File: src/rtl/mul_div_pkg.sv
// Shared types for the iterative RV32M multiply/divide unit: op encodings,
// FSM states and the iteration counter width.
package mul_div_pkg;

    typedef enum logic [2:0] {
        OP_MUL    = 3'b000,
        OP_MULH   = 3'b001,
        OP_MULHSU = 3'b010,
        OP_MULHU  = 3'b011,
        OP_DIV    = 3'b100,
        OP_DIVU   = 3'b101,
        OP_REM    = 3'b110,
        OP_REMU   = 3'b111
    } op_e;

    typedef enum logic [1:0] {
        IDLE = 2'd0,
        CALC = 2'd1,
        DONE = 2'd2
    } state_e;

    localparam int unsigned DEF_DATA_WIDTH = 32;
    localparam int unsigned CNT_WIDTH      = $clog2(DEF_DATA_WIDTH) + 1;

endpackage

File: src/rtl/mul_div_datapath.sv
// Unsigned magnitude datapath: one shift-add multiply step and one restoring
// divide step per enabled cycle, both running in parallel on the same operands.
module mul_div_datapath #(
    parameter int unsigned W = 32
) (
    input  logic           clk,
    input  logic           rst,
    input  logic           load_i,
    input  logic           step_i,
    input  logic [W-1:0]   mag_a_i,
    input  logic [W-1:0]   mag_b_i,
    output logic [2*W-1:0] prod_nxt_o,
    output logic [W-1:0]   quot_nxt_o,
    output logic [W-1:0]   rem_nxt_o
);

    logic [2*W-1:0] acc_q, acc_d, mcand_q, mcand_d;
    logic [W-1:0]   mplier_q, mplier_d;
    logic [W-1:0]   rem_q, rem_d, quot_q, quot_d, dvsr_q, dvsr_d;
    logic [W:0]     shifted, trial;

    always_comb begin
        acc_d    = acc_q;
        mcand_d  = mcand_q;
        mplier_d = mplier_q;
        rem_d    = rem_q;
        quot_d   = quot_q;
        dvsr_d   = dvsr_q;
        // quot_q doubles as the dividend shift register feeding the remainder
        shifted  = {rem_q, quot_q[W-1]};
        trial    = shifted - {1'b0, dvsr_q};
        if (load_i) begin
            acc_d    = '0;
            mcand_d  = {{W{1'b0}}, mag_a_i};
            mplier_d = mag_b_i;
            rem_d    = '0;
            quot_d   = mag_a_i;
            dvsr_d   = mag_b_i;
        end else if (step_i) begin
            if (mplier_q[0]) begin
                acc_d = acc_q + mcand_q;
            end
            mcand_d  = mcand_q << 1;
            mplier_d = mplier_q >> 1;
            if (!trial[W]) begin
                rem_d  = trial[W-1:0];
                quot_d = {quot_q[W-2:0], 1'b1};
            end else begin
                rem_d  = shifted[W-1:0];
                quot_d = {quot_q[W-2:0], 1'b0};
            end
        end
    end

    always_ff @(posedge clk or posedge rst) begin
        if (rst) begin
            acc_q    <= '0;
            mcand_q  <= '0;
            mplier_q <= '0;
            rem_q    <= '0;
            quot_q   <= '0;
            dvsr_q   <= '0;
        end else begin
            acc_q    <= acc_d;
            mcand_q  <= mcand_d;
            mplier_q <= mplier_d;
            rem_q    <= rem_d;
            quot_q   <= quot_d;
            dvsr_q   <= dvsr_d;
        end
    end

    assign prod_nxt_o = acc_d;
    assign quot_nxt_o = quot_d;
    assign rem_nxt_o  = rem_d;

endmodule

File: src/rtl/mul_div_unit.sv
// RV32M multiply/divide unit: FSM, iteration counter, special-case detection
// and sign correction around the magnitude datapath.
module mul_div_unit
    import mul_div_pkg::*;
#(
    parameter int unsigned DATA_WIDTH          = DEF_DATA_WIDTH,
    parameter int unsigned REG_FILE_ADDR_WIDTH = 5
) (
    input  logic                           clk,
    input  logic                           rst,
    input  logic                           start,
    input  logic                           flush,
    input  logic [2:0]                     funct3,
    input  logic [DATA_WIDTH-1:0]          op_a,
    input  logic [DATA_WIDTH-1:0]          op_b,
    input  logic [REG_FILE_ADDR_WIDTH-1:0] rd_in,
    output logic                           busy,
    output logic                           done,
    output logic [DATA_WIDTH-1:0]          result,
    output logic [REG_FILE_ADDR_WIDTH-1:0] rd_out
);

    localparam int unsigned W = DATA_WIDTH;
    localparam logic [CNT_WIDTH-1:0] LAST = CNT_WIDTH'(DATA_WIDTH - 1);

    state_e                         state_q, state_d;
    op_e                            op_q, op_d, op_in;
    logic                           neg_q, neg_d, neg_in;
    logic [CNT_WIDTH-1:0]           cnt_q, cnt_d;
    logic [REG_FILE_ADDR_WIDTH-1:0] rd_q, rd_d, rd_out_q, rd_out_d;
    logic [W-1:0]                   result_q, result_d;

    logic           sign_a, sign_b, div_zero, div_ovf, special, load, step;
    logic [W-1:0]   mag_a, mag_b, special_val, final_val;
    logic [2*W-1:0] prod_nxt, prod_s;
    logic [W-1:0]   quot_nxt, rem_nxt, quot_s, rem_s;

    assign op_in = op_e'(funct3);

    always_comb begin
        sign_a   = op_a[W-1] && !(op_in inside {OP_MULHU, OP_DIVU, OP_REMU});
        sign_b   = op_b[W-1] && (op_in inside {OP_MUL, OP_MULH, OP_DIV, OP_REM});
        mag_a    = sign_a ? -op_a : op_a;
        mag_b    = sign_b ? -op_b : op_b;
        // remainder follows the dividend; products and quotients follow the sign xor
        neg_in   = (op_in == OP_REM) ? sign_a : (sign_a ^ sign_b);
        div_zero = funct3[2] && (op_b == '0);
        div_ovf  = (op_in inside {OP_DIV, OP_REM}) &&
                   (op_a == {1'b1, {(W-1){1'b0}}}) && (op_b == '1);
        special  = div_zero || div_ovf;
        if (div_zero) begin
            special_val = funct3[1] ? op_a : '1;
        end else begin
            special_val = funct3[1] ? '0 : op_a;
        end
    end

    mul_div_datapath #(.W(W)) u_datapath (
        .clk        (clk),
        .rst        (rst),
        .load_i     (load),
        .step_i     (step),
        .mag_a_i    (mag_a),
        .mag_b_i    (mag_b),
        .prod_nxt_o (prod_nxt),
        .quot_nxt_o (quot_nxt),
        .rem_nxt_o  (rem_nxt)
    );

    always_comb begin
        prod_s = neg_q ? -prod_nxt : prod_nxt;
        quot_s = neg_q ? -quot_nxt : quot_nxt;
        rem_s  = neg_q ? -rem_nxt  : rem_nxt;
        case (op_q)
            OP_MUL:                        final_val = prod_s[W-1:0];
            OP_MULH, OP_MULHSU, OP_MULHU:  final_val = prod_s[2*W-1:W];
            OP_DIV, OP_DIVU:               final_val = quot_s;
            default:                       final_val = rem_s;
        endcase
    end

    always_comb begin
        state_d  = state_q;
        op_d     = op_q;
        neg_d    = neg_q;
        cnt_d    = cnt_q;
        rd_d     = rd_q;
        rd_out_d = rd_out_q;
        result_d = result_q;
        load     = 1'b0;
        step     = 1'b0;
        case (state_q)
            IDLE: begin
                if (start) begin
                    if (special) begin
                        state_d  = DONE;
                        result_d = special_val;
                        rd_out_d = rd_in;
                    end else begin
                        state_d = CALC;
                        load    = 1'b1;
                        op_d    = op_in;
                        neg_d   = neg_in;
                        rd_d    = rd_in;
                        cnt_d   = '0;
                    end
                end
            end
            CALC: begin
                if (flush) begin
                    state_d = IDLE;
                end else begin
                    step  = 1'b1;
                    cnt_d = cnt_q + 1'b1;
                    if (cnt_q == LAST) begin
                        state_d  = DONE;
                        result_d = final_val;
                        rd_out_d = rd_q;
                    end
                end
            end
            DONE:    state_d = IDLE;
            default: state_d = IDLE;
        endcase
    end

    always_ff @(posedge clk or posedge rst) begin
        if (rst) begin
            state_q  <= IDLE;
            op_q     <= OP_MUL;
            neg_q    <= 1'b0;
            cnt_q    <= '0;
            rd_q     <= '0;
            rd_out_q <= '0;
            result_q <= '0;
        end else begin
            state_q  <= state_d;
            op_q     <= op_d;
            neg_q    <= neg_d;
            cnt_q    <= cnt_d;
            rd_q     <= rd_d;
            rd_out_q <= rd_out_d;
            result_q <= result_d;
        end
    end

    assign busy   = (state_q == CALC);
    assign done   = (state_q == DONE);
    assign result = result_q;
    assign rd_out = rd_out_q;

endmodule

File: config.mk
export PLATFORM = ihp-sg13g2
export DESIGN_NAME = mul_div_unit
export DESIGN_NICKNAME = d
export VERILOG_FILES = /design/src/rtl/mul_div_pkg.sv /design/src/rtl/mul_div_datapath.sv /design/src/rtl/mul_div_unit.sv
export SDC_FILE = /design/constraint.sdc
export NUM_CORES = 1
export LEC_CHECK = 0
export ABC_AREA = 0
export BUFFER_PORTS_ARGS = -buffer_cell sg13g2_buf_4
export CAP_MARGIN = 20
export CORE_MARGIN = 22
export CORE_UTILIZATION = 49
export DETAILED_ROUTE_END_ITERATION = 8
export GPL_TIMING_DRIVEN = 1
export PLACE_DENSITY = 0.66
export SETUP_SLACK_MARGIN = 0.02
export SYNTH_ARGS = -nofsm -noshare
export SYNTH_HDL_FRONTEND = slang
export SYNTH_SLANG_ARGS = --single-unit
File: constraint.sdc
create_clock -name clk -period 9.6 [get_ports clk]
set_clock_uncertainty 0.15 [all_clocks]
set_input_delay 1.44 -clock clk [delete_from_list [all_inputs] [get_ports clk]]
set_output_delay 1.44 -clock clk [all_outputs]
set_load 0.005 [all_outputs]
Word level (Yosys, flattened, before mapping)
Cells that the tools add are included.
{ "totals": {"ff_bits": 310, "wordCells": 114, "output_inout_bits": 39, "input_bits": 76} }
{ "classes": {"n_eq_ne": 22, "n_bitwise": 2, "n_mux": 47, "reduce_logical": 22, "n_addsub": 8} }
{ "op_table": {"columns": ["cell", "count"], "rows": [
  ["32-bit 2-to-1 mux", 18],
  ["64-bit 2-to-1 mux", 6],
  ["32-bit negator", 4],
  ["32-bit one-hot mux with 3 select lines", 1],
  ["64-bit adder", 1],
  ["32-bit equality test (second input constant)", 2],
  ["64-bit negator", 1],
  ["32-bit one-hot mux with 2 select lines", 1],
  ["33-bit by 32-bit subtractor with 33-bit output", 1],
  ["32-bit zero test", 1],
  ["5-bit 2-to-1 mux", 4],
  ["3-bit equality test (second input constant)", 6],
  ["6-bit 2-to-1 mux", 3],
  ["6-bit one-hot mux with 2 select lines", 1],
  ["5-bit one-hot mux with 2 select lines", 1],
  ["3-bit by 2-bit equality test with 1-bit output (second input constant)", 3],
  ["2-bit 2-to-1 mux", 4],
  ["2-bit != test (second input constant)", 4],
  ["1-bit 2-to-1 mux", 7],
  ["6-bit by 1-bit adder with 6-bit output (second input constant)", 1],
  ["3-bit by 1-bit equality test with 1-bit output (second input constant)", 2],
  ["6-bit by 5-bit equality test with 1-bit output (second input constant)", 1],
  ["3-bit zero test", 2],
  ["2-bit nonzero test", 3],
  ["19 further kinds", 23]
]} }

Depth between registers and ports, before layout
Gate-level depths: netlist of run 1.
{ "logic_depth": {"word_depth": 15, "mapped_depth": 28, "ltp_nobuf": 20} }

Hierarchy
Synthesis of run 1 repeated with hierarchy kept, for this count alone.
{ "unflattened": {"hier_cells": 3398, "hier_area_um2": 46724.9} }
{ "modules_own_cells": {"columns": ["mod", "n_inst", "area_each_um2", "cells_per_inst"], "rows": [
  ["mul_div_datapath", 1, 30958.6, 2042],
  ["mul_div_unit", 1, 15766.3, 1356]
]} }

Worst setup path after synthesis of run 1
OpenSTA, ideal clock, no wires.
{ "synth_path": {"path_kind": "input port to flip-flop", "from": "input port op_a[1]", "to": "register result_q[30], in the netlist result[30]", "required_ns": 9.323, "path_buffers": 8, "arrival_time_ns": 4.437, "path_slack_ns": 4.885, "path_stages": 27, "cell_sequence": "buf_4 or4_1 buf_2 or4_1 buf_2 nor3_2 and4_1 buf_2 nand3b_1 buf_2 buf_8 and2_1 o21ai_1 or4_1 buf_1 nor3_1 nand4_1 nor3_2 nand4_1 buf_2 nor4_2 nand2b_1 nor3_1 nor2_1 xor2_1 a221oi_1 a21oi_1"} }
{ "synth_via": {"elab_chain_cells": 14, "word_cells_on_any_way": 24, "classes_between": "add/sub (4); eq/ne (2); mux (14); reduce/logical (4)"} }
{ "synth_rtl": {"columns": ["item", "line_no", "rtl"], "rows": [
  ["start: declaration", "mul_div_unit.sv:14", "input logic [DATA_WIDTH-1:0] op_a,"],
  ["32-bit equality test", "mul_div_unit.sv:49", "(op_a == {1'b1, {(W-1){1'b0}}}) && (op_b == '1);"],
  ["1-bit logical AND", "mul_div_unit.sv:48", "div_ovf = (op_in inside {OP_DIV, OP_REM}) &&"],
  ["1-bit logical AND", "mul_div_unit.sv:49", null],
  ["1-bit logical OR", "mul_div_unit.sv:50", "special = div_zero || div_ovf;"],
  ["1-bit 2-to-1 mux", "mul_div_unit.sv:95", "if (special) begin"],
  ["1-bit 2-to-1 mux", "mul_div_unit.sv:94", "if (start) begin"],
  ["1-bit 2-to-1 mux", "mul_div_unit.sv:92", "case (state_q)"],
  ["64-bit 2-to-1 mux or 32-bit 2-to-1 mux (tied branches)", "mul_div_datapath.sv:32", "if (load_i) begin"],
  ["64-bit negator (tied with other cells)", "mul_div_unit.sv:71", "prod_s = neg_q ? -prod_nxt : prod_nxt;"],
  ["64-bit 2-to-1 mux (tied with other cells)", "mul_div_unit.sv:71", null],
  ["32-bit one-hot mux with 3 select lines", "mul_div_unit.sv:74", "case (op_q)"],
  ["32-bit 2-to-1 mux", "mul_div_unit.sv:115", "if (cnt_q == LAST) begin"],
  ["32-bit 2-to-1 mux", "mul_div_unit.sv:110", "if (flush) begin"],
  ["32-bit one-hot mux with 2 select lines", "mul_div_unit.sv:92", null],
  ["end signal: assignment", "mul_div_unit.sv:143", "result_q <= result_d;"],
  ["end: declaration", "mul_div_unit.sv:31", "logic [W-1:0] result_q, result_d;"]
]} }
Several ways; a longest one is shown, not always the timed one. The select of a mux whose other input is x is not followed.
A chain may end at the register's enable or synchronous reset.

Final worst setup path of run 1
{ "layout_path": {"from": "input port op_b[1]", "to": "register result_q[30], in the netlist result[30]"} }
{ "layout_via": {"elab_chain_cells": 13, "word_cells_on_any_way": 26, "classes_between": "add/sub (3); eq/ne (2); mux (16); reduce/logical (5)"} }
{ "layout_rtl": {"columns": ["item", "line_no", "rtl"], "rows": [
  ["start: declaration", "mul_div_unit.sv:15", "input logic [DATA_WIDTH-1:0] op_b,"],
  ["32-bit equality test or 32-bit zero test (tied branches)", "mul_div_unit.sv:49, mul_div_unit.sv:47", null],
  ["1-bit logical AND, on equally long branches", "mul_div_unit.sv:49, mul_div_unit.sv:47", null],
  ["1-bit logical OR", "mul_div_unit.sv:50", null],
  ["1-bit 2-to-1 mux", "mul_div_unit.sv:95", null],
  ["1-bit 2-to-1 mux", "mul_div_unit.sv:94", null],
  ["1-bit 2-to-1 mux", "mul_div_unit.sv:92", null],
  ["64-bit 2-to-1 mux or 32-bit 2-to-1 mux (tied branches)", "mul_div_datapath.sv:32", null],
  ["64-bit negator (tied with other cells)", "mul_div_unit.sv:71", null],
  ["64-bit 2-to-1 mux (tied with other cells)", "mul_div_unit.sv:71", null],
  ["32-bit one-hot mux with 3 select lines", "mul_div_unit.sv:74", null],
  ["32-bit 2-to-1 mux", "mul_div_unit.sv:115", null],
  ["32-bit 2-to-1 mux", "mul_div_unit.sv:110", null],
  ["32-bit one-hot mux with 2 select lines", "mul_div_unit.sv:92", null]
]} }
Several ways; a longest one is shown, not always the timed one. The select of a mux whose other input is x is not followed.

==> impl_results.md, run 1 <==
- Post-route non-filler standard cell count: 3630
- Simple-Gate Fraction of Synth Area: 0.269
- CP max FO: 8
- Dpl hpwl: 95.9 mm
- CTS tree: done
- RSZ-0062 raised after global routing: false
- CP startpoint kind: primary input
- Yosys reg bits: 310
- Sequential-to-total area share from yosys stat: 0.319
- Ys Warns: 1
- CP Class: in -> reg
- Vias after detailed routing: 25831
- DRC: 0
- # H-tree levels: 3
- Setup-failing EPs final: 0
- Initial antenna violation count: 0
- Peak VDD IR: 0.00256 V
- Worst Hold Class: reg -> reg
- CTS Sinks: 310
- Main area contributors after synthesis: dfrbpq_1, xnor2_1, buf_1
- Post-CTS Hold Fix Bufs: 0
- Final hold vios: 0
- WL Metal2: 53.0 mm
- Fin Setup TNS: 0 ps
- GRT Residual Overflow: 0
- Synth top cells by count: buf_1, nand2_1, o21ai_1
- Capturing element type of the critical path: flip-flop
- Tapcells: 0
- Min Clock Period, post-route: 5780 ps
- Arr. time, crit path: 5790 ps
- Mux contribution to synthesized area: 0.0267
- Vias in the first global route: 24985
- # rows: 82
- DIE HEIGHT: 355 um
- Reg clk slew, reported paths: 30 ps
- Num CTS Buffers: 48
- Post-DRT Antenna Nets: 0
- Post-synthesis compound-gate area fraction: 0.188
- Initial Util: 0.493
- Largest net degree at the start of global routing: 9
- DRT Wirelength: 117 mm
- Core ar.: 96400 sq um
- XOR/XNOR share of the synthesized area: 0.0922
- Cell chosen for the clock root: buf_16
- Metal3 wire len: 56.8 mm
- Post-synth top area share: 0.319
- # IOs: 115
- Wire length per cell: 32.2 um
- Die area: 126000 sq um
- Bufs on Longest Clock Path: 3
- Finished layout cell area: 49500 sq um
- Max Slew Vio Count: 0
- Post-CTS Setup Inserts: 0
- Global-route wire length before repair: 176 mm
- P per Cell Area: 92.7 nW/um^2
- Metal4 Routed Length: 6.94 mm
- Post-Synthesis Cells: 3678
- WP data required: 9610 ps
- Cell variety after synth: 37
- Largest family of logic cells by synthesized area: simple AND/OR/NAND/NOR gates
- Static Leak: 3180 nW
- Post-synth top area cell: dfrbpq_1
- Worst skew pair latency: 280 ps
- Outcome: finished clean
- GRT Util Overall: 0.118
- Iter 0 DRT Violations: 1825
- MaxCap Viol Count: 0
- Cell Count Post-Placement: 3580
- Mapped Nets: 3754
- Highest Clock Rate: 0.173 GHz
- Vias per Instance: 7.12
- Layout Utilization: 0.513
- Main synth FF type: dfrbpq_1
- Nets: 3706
- Pre-antenna DRT Iters: 5
- Syn avg cell area: 12.9 sq um
- Max-fanout violation count: 0
- Post-Syn Area: 47500 sq um
- Period utilization: 0.602
- Die Wd: 355 um
- CTS resizes: 0
- IO buf count: 114
- Worst slew pin tran: 637 ps
- Area Growth Syn to Fin: 4.08%
- Top-count cell post-synth: buf_1
- Diode count: 0
- Area post-placement: 47200 sq um
- GPL Wtd Cong: 0.549
- Slew HR: 0.746
- Share of cells above drive strength 1: 0.0515
==> cell families (layout without fill, tap and decap cells) <==
group	after synthesis	count (layout)
compound gates	882	882
simple gates	1441	1441
flops	310	310
mux	70	70
xor+xnor	302	302
buf+inv	673	625
==> registers in the layout, summed over array words and instances (netlist names) <==
name,count
u_datapath.acc_q,64
u_datapath.mcand_q,64
result,32
u_datapath.dvsr_q,32
u_datapath.mplier_q,32
u_datapath.quot_q,32
u_datapath.rem_q,32
cnt_q,6
rd_out,5
rd_q,5
op_q,3
state_q,2
neg_q,1
==> cells in the final DEF (no fill, tap or decap), types with 102 or more instances in the layout <==
| cell type | instances |
|---|---|
| nor2_1 | 314 |
| buf_1 | 283 |
| dfrbpq_1 | 310 |
| nand2b_1 | 102 |
| a21oi_1 | 315 |
| nand2_1 | 346 |
| xnor2_1 | 223 |
| o21ai_1 | 323 |
| nor3_1 | 122 |
| buf_4 | 114 |
| nand3_1 | 109 |
| inv_1 | 176 |
==> metrics by stage <==
stage / power [mW] / worst slack, ps / hold WS, ps
floorplan: 3.16 / 2580 / 120
global route: 4.77 / 3510 / 157
CTS: 4.56 / 3970 / 144
finish: 4.59 / 3820 / 142
global placement: 3.37 / 3770 / 129
detailed placement: 3.41 / 3600 / 129
==> report_power, final <==
group / switching [mW] / internal [mW]
registers: 0.144 / 2.01
clock network: 0.409 / 0.743
logic: 0.800 / 0.480
total: 1.35 / 3.23
==> worst paths after layout <==
kind	end	cells past startpoint	slack (ps)	from
min in group asynchronous	rd_out[2]$_DFFE_PP0P_	2	1340	rst
min	u_datapath.mcand_q[39]$_DFFE_PP0P_	2	140	u_datapath.mcand_q[38]$_DFFE_PP0P_
max in group asynchronous	result[21]$_DFFE_PP0P_	8	6320	rst
max	result[30]$_DFFE_PP0P_	23	3820	op_b[1]
max reg2reg	result[31]$_DFFE_PP0P_	19	4500	u_datapath.mcand_q[2]$_DFFE_PP0P_
min reg2reg	u_datapath.mcand_q[39]$_DFFE_PP0P_	2	140	u_datapath.mcand_q[38]$_DFFE_PP0P_
==> worst max-delay path, stage by stage <==
cell      delay (ps)
buf_4             70
nor4_2           180
and4_1           250
nand4_1          410
nand2b_1         320
nand3b_1         220
buf_1            190
buf_1            170
buf_1            200
nor2_1            90
a221oi_1         160
nand2_1          110
nor3_1           170
nand4_1          180
nor3_2           200
nand4_1          420
nor4_2           300
nand2b_1         150
nor3_1           130
nor2_1            70
xor2_1           110
a221oi_1         140
a21oi_1           90
==> layer usage <==
layer,part of all wire,GRT usage
Metal2,0.45,0.266
Metal3,0.49,0.205
Metal4,0.059,0.00424
Metal5,0.0021,0.000645
==> cell type report <==
cell class | count | area, sq um
Multi-Input combinational cell | 2695 | 27400
Timing Repair Buffer | 397 | 3710
Clock inverter | 1 | 7.26
Inverter | 178 | 976
Fill cell | 5593 | 46900
Sequential cell | 310 | 15200
Clock buffer | 49 | 2220
Note: power is estimated with default switching activity, not from simulation.
==> inputs of run 2 (changes only) <==
--- a/config.mk
+++ b/config.mk
@@ -12,7 +12,7 @@
 export CORE_UTILIZATION = 49
 export DETAILED_ROUTE_END_ITERATION = 8
 export GPL_TIMING_DRIVEN = 1
-export PLACE_DENSITY = 0.66
+export PLACE_DENSITY = 0.69
 export SETUP_SLACK_MARGIN = 0.02
 export SYNTH_ARGS = -nofsm -noshare
 export SYNTH_HDL_FRONTEND = slang
==> constraint.sdc (replaced) <==
create_clock -name clk -period 5.3 [get_ports clk]
set_clock_uncertainty 0.15 [all_clocks]
set_input_delay 0.795 -clock clk [delete_from_list [all_inputs] [get_ports clk]]
set_output_delay 0.795 -clock clk [all_outputs]
set_load 0.005 [all_outputs]
==> run 2 against run 1 <==
  * Non-clock buffer count grew 12
  * Sequential share of layout area is 0.062 points lower
  * Core utilization grew 0.10 points
  * Register-to-register slack got worse by 3900 ps
  * Sequential power is 80% higher
  * Sequential cell count is the same
  * Critical path type unchanged
==> impl_results.md, run 2 (same netlist as run 1, synthesis figures left out) <==
- Worst skew pair latency: 280 ps (about the same)
- Largest regs: u_datapath.acc_q x64, u_datapath.mcand_q x64
- Tapcells: 0 (unchanged)
- # H-tree levels: 3 (unchanged)
- Commonest cells after routing, fill and taps aside: nand2_1, o21ai_1, a21oi_1
- Area post-placement: 47300 sq um (+0.21%)
- R2r startpoint: state_q[1]$_DFFE_PP0P_
- Worst Setup SP: op_a[23]
- Die Wd: 355 um (unchanged)
- Initial Util: 0.493 (unchanged)
- Max-fanout violation count: 0 (unchanged)
- Reg clk slew, reported paths: 30 ps (about the same)
- MaxCap Viol Count: 0 (unchanged)
- Period utilization: 0.958
- Worst reg-to-reg setup slack: 610 ps (-3890 ps)
- # IOs: 115 (unchanged)
- Capturing element type of the critical path: flip-flop
- Min Clock Period, post-route: 5080 ps
- Highest Clock Rate: 0.197 GHz
- Area Growth Syn to Fin: 4.29%
- Reg-to-reg endpoint: result[31]$_DFFE_PP0P_
- Switching power: 2.43 mW (+80%)
- Finished layout cell area: 49600 sq um (+0.20%)
- Arr. time, crit path: 5080 ps (-710 ps)
- Capture point of the worst path: result[30]$_DFFE_PP0P_
- CTS tree: done
- Internal power: 5.86 mW (+81%)
- DRT Wirelength: 113 mm (-3.5%)
- CP max FO: 8 (unchanged)
- Vias in the first global route: 24608 (-1.5%)
- CP startpoint kind: primary input
- Post-CTS Hold Fix Bufs: 0 (unchanged)
- Core ar.: 96400 sq um (unchanged)
- DRC: 0 (unchanged)
- # rows: 82 (unchanged)
- Bufs on Longest Clock Path: 3 (unchanged)
- Outcome: finished clean
- Max Slew Vio Count: 0 (unchanged)
- RSZ-0062 raised after global routing: false
- Metal4 Routed Length: 5.69 mm (-18%)
- Reg2Reg Depth: 21 (+2)
- Largest net degree at the start of global routing: 9 (unchanged)
- Dpl hpwl: 91.9 mm (-4.2%)
- WP data required: 5300 ps (-4310 ps)
- Clk pwr share: 0.252 (about the same)
- Iter 0 DRT Violations: 1749 (-4.2%)
- Gate power share: 0.280 (about the same)
- Fin Setup TNS: 0 ps (unchanged)
- Vias after detailed routing: 25213 (-2.4%)
- Share of cells above drive strength 1: 0.0533 (+0.00175)
- Num CTS Buffers: 48 (unchanged)
- Pre-antenna DRT Iters: 5 (unchanged)
- Slew HR: 0.742 (-0.00443)
- Cell chosen for the clock root: buf_16
- CTS Sinks: 310 (unchanged)
- Metal3 wire len: 55.8 mm (-1.7%)
- Setup-failing EPs final: 0 (unchanged)
- Post-DRT Antenna Nets: 0 (unchanged)
- WL Metal2: 50.9 mm (-4.0%)
- Diode count: 0 (unchanged)
- Post-CTS Setup Inserts: 0 (unchanged)
- GPL Wtd Cong: 0.534 (-2.8%)
- P per Cell Area: 167 nW/um^2 (+80%)
- Initial antenna violation count: 0 (unchanged)
- Nets: 3718 (+0.32%)
- IO buf count: 114 (unchanged)
- Peak VDD IR: 0.00402 V (+57%)
- DIE HEIGHT: 355 um (unchanged)
- Most common cell after layout, fill and taps aside: nand2_1
- Global-route wire length before repair: 169 mm (-3.7%)
- Wire length per cell: 31.0 um (-3.8%)
- Vias per Instance: 6.92 (-2.7%)
- Switching share of power: 0.293 (-0.00197)
- CP Class: in -> reg
- Die area: 126000 sq um (unchanged)
- GRT Util Overall: 0.114 (-0.00399)
- Worst Hold Class: reg -> reg
- Static Leak: 3160 nW (-0.84%)
- Worst slew pin tran: 648 ps (+11.1 ps)
- Final hold vios: 0 (unchanged)
- GRT Residual Overflow: 0 (unchanged)
- Hold Path Depth: 2 (unchanged)
- CTS resizes: 0 (unchanged)
- Reg power frac: 0.468 (about the same)
[run 2: changes by cell type in the layout (fill, tap and decap cells not counted), sizes merged]
cell and change:
buf +12
[run 2: cell type report]
type / count / area, sq um
sequential: 310 / 15200
fill: 5684 / 46800
inverter: 178 / 978
multi-input combinational: 2695 / 27400
timing repair buffer: 409 / 3810
clock buffer: 49 / 2220
clock inverter: 1 / 7.26
[run 2: per-stage QoR]
stage	power, mW	setup WS (ps)	hold WS, ps	utilization	cells
after floorplan	5.69	1230	120	-	3678
after global placement	6.14	200	134	0.491	3592
after detailed placement	6.16	107	135	0.491	3592
after CTS	8.24	428	144	0.514	3642
after global routing	8.62	25.7	176	0.514	3642
final	8.29	223	156	0.514	3642
[run 2: power by group through the flow]
stage	sequential [mW]	clock, mW	combinational [mW]
finish	3.88	2.09	2.32
global route	3.91	2.18	2.53
CTS	3.87	2.09	2.28
detailed placement	3.89	0	2.26
global placement	3.89	0	2.25
floorplan	3.74	0	1.94
[run 2: worst max-delay path: stages]
cell and delay, ps:
buf_4 80, nor4_1 260, nand4_1 380, nor4_1 520, and4_1 300, nand3b_1 180, buf_1 230, nor2_1 110
a221oi_1 170, nand2_1 110, nor3_1 170, nand4_1 230, nor3_2 210, nand4_1 330, nor4_2 320, nand2b_1 160
nor3_1 130, nor2_1 60, xor2_1 110, a221oi_1 160, a21oi_1 90
[run 2: worst min path at each step]
stage	start	to	slack [ps]
after CTS	result[13]$_DFFE_PP0P_	result[13]$_DFFE_PP0P_	140
final	result[13]$_DFFE_PP0P_	result[13]$_DFFE_PP0P_	160
after floorplan	result[23]$_DFFE_PP0P_	result[23]$_DFFE_PP0P_	120
after global placement	cnt_q[4]$_DFFE_PP0P_	cnt_q[4]$_DFFE_PP0P_	130
after detailed placement	result[13]$_DFFE_PP0P_	result[13]$_DFFE_PP0P_	140
after global routing	rd_q[2]$_DFFE_PP0P_	rd_q[2]$_DFFE_PP0P_	180
[run 2: routing by layer]
layer	share of wire	vias up	global-route usage
Metal3	0.49	820	0.203
Metal5	0.0048	-	0.00183
Metal4	0.050	18	0.00124
Metal2	0.45	11799	0.252
Metal1	-	12576	-
==> inputs of run 3 (changes only) <==
--- a/config.mk
+++ b/config.mk
@@ -10,9 +10,10 @@
 export CAP_MARGIN = 20
 export CORE_MARGIN = 22
 export CORE_UTILIZATION = 49
+export CTS_BUF_LIST = sg13g2_buf_2 sg13g2_buf_4 sg13g2_buf_8
 export DETAILED_ROUTE_END_ITERATION = 8
 export GPL_TIMING_DRIVEN = 1
-export PLACE_DENSITY = 0.69
+export PLACE_DENSITY = 0.66
 export SETUP_SLACK_MARGIN = 0.02
 export SYNTH_ARGS = -nofsm -noshare
 export SYNTH_HDL_FRONTEND = slang
==> constraint.sdc (replaced) <==
create_clock -name clk -period 5.03 [get_ports clk]
set_clock_uncertainty 0.15 [all_clocks]
set_input_delay 0.7545 -clock clk [delete_from_list [all_inputs] [get_ports clk]]
set_output_delay 0.7545 -clock clk [all_outputs]
set_load 0.005 [all_outputs]
==> run 3 against run 2 <==
  * First-iteration DRC count is 12% higher
  * Core utilization is 0.94 points lower
  * Critical endpoint is now result[25]$_DFFE_PP0P_
  * Count of clock-buffer cells in the layout stayed put
  * Worst setup slack better by 140 ps
  * Sequential power is 5.4% higher
  * Die area stayed put
  * Sequential cell count stayed put
  * Critical path depth is 2 lower
  * Combinational power is 7% higher
  * Sequential share of layout area is 0.57 points higher
  * Register-to-register slack worse by 250 ps
==> impl_results.md, run 3 (same netlist as run 1, synthesis figures left out) <==
- Outcome: finished clean
- Most common cell after layout, fill and taps aside: nand2_1
- GRT Util Overall: 0.117 (+0.00373)
- GPL Wtd Cong: 0.541 (+1.3%)
- Area Growth Syn to Fin: 2.37%
- CP max FO: 8 (unchanged)
- Num CTS Buffers: 49 (+2.1%)
- Peak VDD IR: 0.00563 V (+40%)
- Initial antenna violation count: 0 (unchanged)
- Max-fanout violation count: 0 (unchanged)
- Final hold vios: 0 (unchanged)
- Share of cells above drive strength 1: 0.0538 (+0.000514)
- Period utilization: 0.929
- Highest Clock Rate: 0.214 GHz
- CTS Sinks: 310 (unchanged)
- Static Leak: 3210 nW (+1.6%)
- Worst Setup SP: u_datapath.quot_q[31]$_DFF_PP0_
- Post-CTS Setup Inserts: 0 (unchanged)
- Diode count: 0 (unchanged)
- # IOs: 115 (unchanged)
- Area post-placement: 47500 sq um (+0.26%)
- # H-tree levels: 3 (unchanged)
- DRC: 0 (unchanged)
- Capture point of the worst path: result[25]$_DFFE_PP0P_
- Die area: 126000 sq um (unchanged)
- Reg2Reg Depth: 19 (-9.5%)
- Iter 0 DRT Violations: 1954 (+12%)
- Setup-failing EPs final: 0 (unchanged)
- CP startpoint kind: flip-flop
- Worst skew pair latency: 320 ps (+40 ps)
- Bufs on Longest Clock Path: 3 (unchanged)
- DIE HEIGHT: 355 um (unchanged)
- P per Cell Area: 164 nW/um^2 (-2.2%)
- Post-CTS Hold Fix Bufs: 0 (unchanged)
- Tapcells: 0 (unchanged)
- DRT Wirelength: 117 mm (+3.4%)
- Fin Setup TNS: 0 ps (unchanged)
- CTS tree: done
- Die Wd: 355 um (unchanged)
- Core ar.: 96400 sq um (unchanged)
- Slew HR: 0.743 (+0.00164)
- Fillcell total: 5669 (-0.26%)
- Worst reg-to-reg setup slack: 360 ps (-250 ps)
- R2r startpoint: u_datapath.quot_q[31]$_DFF_PP0_
- Arr. time, crit path: 4680 ps (-400 ps)
- Hold Slack: 148 ps (-7.78 ps)
- Cell chosen for the clock root: buf_8
- Pre-antenna DRT Iters: 5 (unchanged)
- CP Class: reg -> reg
- Reg clk slew, reported paths: 30 ps (about the same)
- CTS resizes: 0 (unchanged)
- Post-DRT Antenna Nets: 0 (unchanged)
- Nets: 3735 (+0.46%)
- IO buf count: 114 (unchanged)
- WP data required: 5040 ps (-260 ps)
- Capturing element type of the critical path: flip-flop
- Worst slew pin tran: 644 ps (-4.12 ps)
- Dpl hpwl: 96.3 mm (+4.8%)
- Initial Util: 0.493 (unchanged)
- Worst Hold Class: reg -> reg
- GRT Residual Overflow: 0 (unchanged)
- RSZ-0062 raised after global routing: false
- Finished layout cell area: 48700 sq um (-1.8%)
- Min Clock Period, post-route: 4670 ps
- Largest regs: u_datapath.acc_q x64, u_datapath.mcand_q x64
- Vias in the first global route: 25091 (+2.0%)
- Largest net degree at the start of global routing: 9 (unchanged)
- Reg-to-reg endpoint: result[25]$_DFFE_PP0P_
- MaxCap Viol Count: 0 (unchanged)
- Max Slew Vio Count: 0 (unchanged)
- # rows: 82 (unchanged)
- Vias after detailed routing: 25897 (+2.7%)
- Vias per Instance: 7.07 (+2.1%)
- Commonest cells after routing, fill and taps aside: nand2_1, o21ai_1, a21oi_1
- Wire length per cell: 31.9 um (+2.8%)
- Global-route wire length before repair: 175 mm (+3.5%)
==> run 3: cell count changes in the layout (fill, tap and decap cells not counted) <==
cell,delta
buf_1,+14
buf_16,-49
buf_2,+1
buf_4,+1
buf_8,+49
inv_1,+4
inv_4,+1
==> run 3: per-layer routing <==
metal | part of all wire | routed length (um) | GRT usage
Metal5 | 0.0033 | 387 | 0.00105
Metal2 | 0.46 | 53400 | 0.267
Metal3 | 0.48 | 56200 | 0.202
Metal4 | 0.059 | 6860 | 0.00521
==> run 3: final cells by class <==
type	count	area (sq um)	area share
timing repair buffer	425	3930	0.0808
clock inverter	6	39.9	0.000820
multi-input combinational	2695	27400	0.563
sequential	310	15200	0.312
clock buffer	49	1160	0.0237
inverter	178	978	0.0201
==> run 3: metrics by stage <==
stage | setup WS (ps) | cells | utilization | power (mW)
2_1_floorplan | 1000 | 3678 | - | 5.99
3_3_place_gp | 400 | 3608 | 0.492 | 6.47
3_5_place_dp | 289 | 3608 | 0.492 | 6.54
4_1_cts | 485 | 3663 | 0.505 | 7.90
5_1_grt | 23.6 | 3663 | 0.505 | 8.32
6_report | 359 | 3663 | 0.505 | 7.96
==> run 3: worst min path at each step <==
stage	start	to	slack, ps	depth (start not counted)
5_1_grt	cnt_q[4]$_DFFE_PP0P_	cnt_q[4]$_DFFE_PP0P_	160	1
6_report	cnt_q[4]$_DFFE_PP0P_	cnt_q[4]$_DFFE_PP0P_	150	1
3_5_place_dp	cnt_q[4]$_DFFE_PP0P_	cnt_q[4]$_DFFE_PP0P_	140	1
3_3_place_gp	cnt_q[4]$_DFFE_PP0P_	cnt_q[4]$_DFFE_PP0P_	140	1
4_1_cts	cnt_q[4]$_DFFE_PP0P_	cnt_q[4]$_DFFE_PP0P_	150	1
2_1_floorplan	result[23]$_DFFE_PP0P_	result[23]$_DFFE_PP0P_	120	2
==> run 3: critical path, cell delays in order, from the launching register on <==
cell and delay, ps:
dfrbpq_1 250, nand2b_1 210, a221oi_1 210, o21ai_1 180, a221oi_1 290, a22oi_1 240, a221oi_1 310, nor3_2 160
a21oi_1 380, buf_1 250, nor3_1 80, nor3_1 200, and4_1 220, nand2_2 120, nor3_1 340, nand3_1 340
a21o_1 200, mux2_1 120, nand2b_1 100, a221oi_1 150
==> run 3: power by group <==
part / switching (mW) / total, mW / internal, mW
Sequential: 0.270 / 4.09 / 3.82
Combinational: 1.55 / 2.49 / 0.933
Clock: 0.653 / 1.38 / 0.724
Total: 2.48 / 7.96 / 5.48
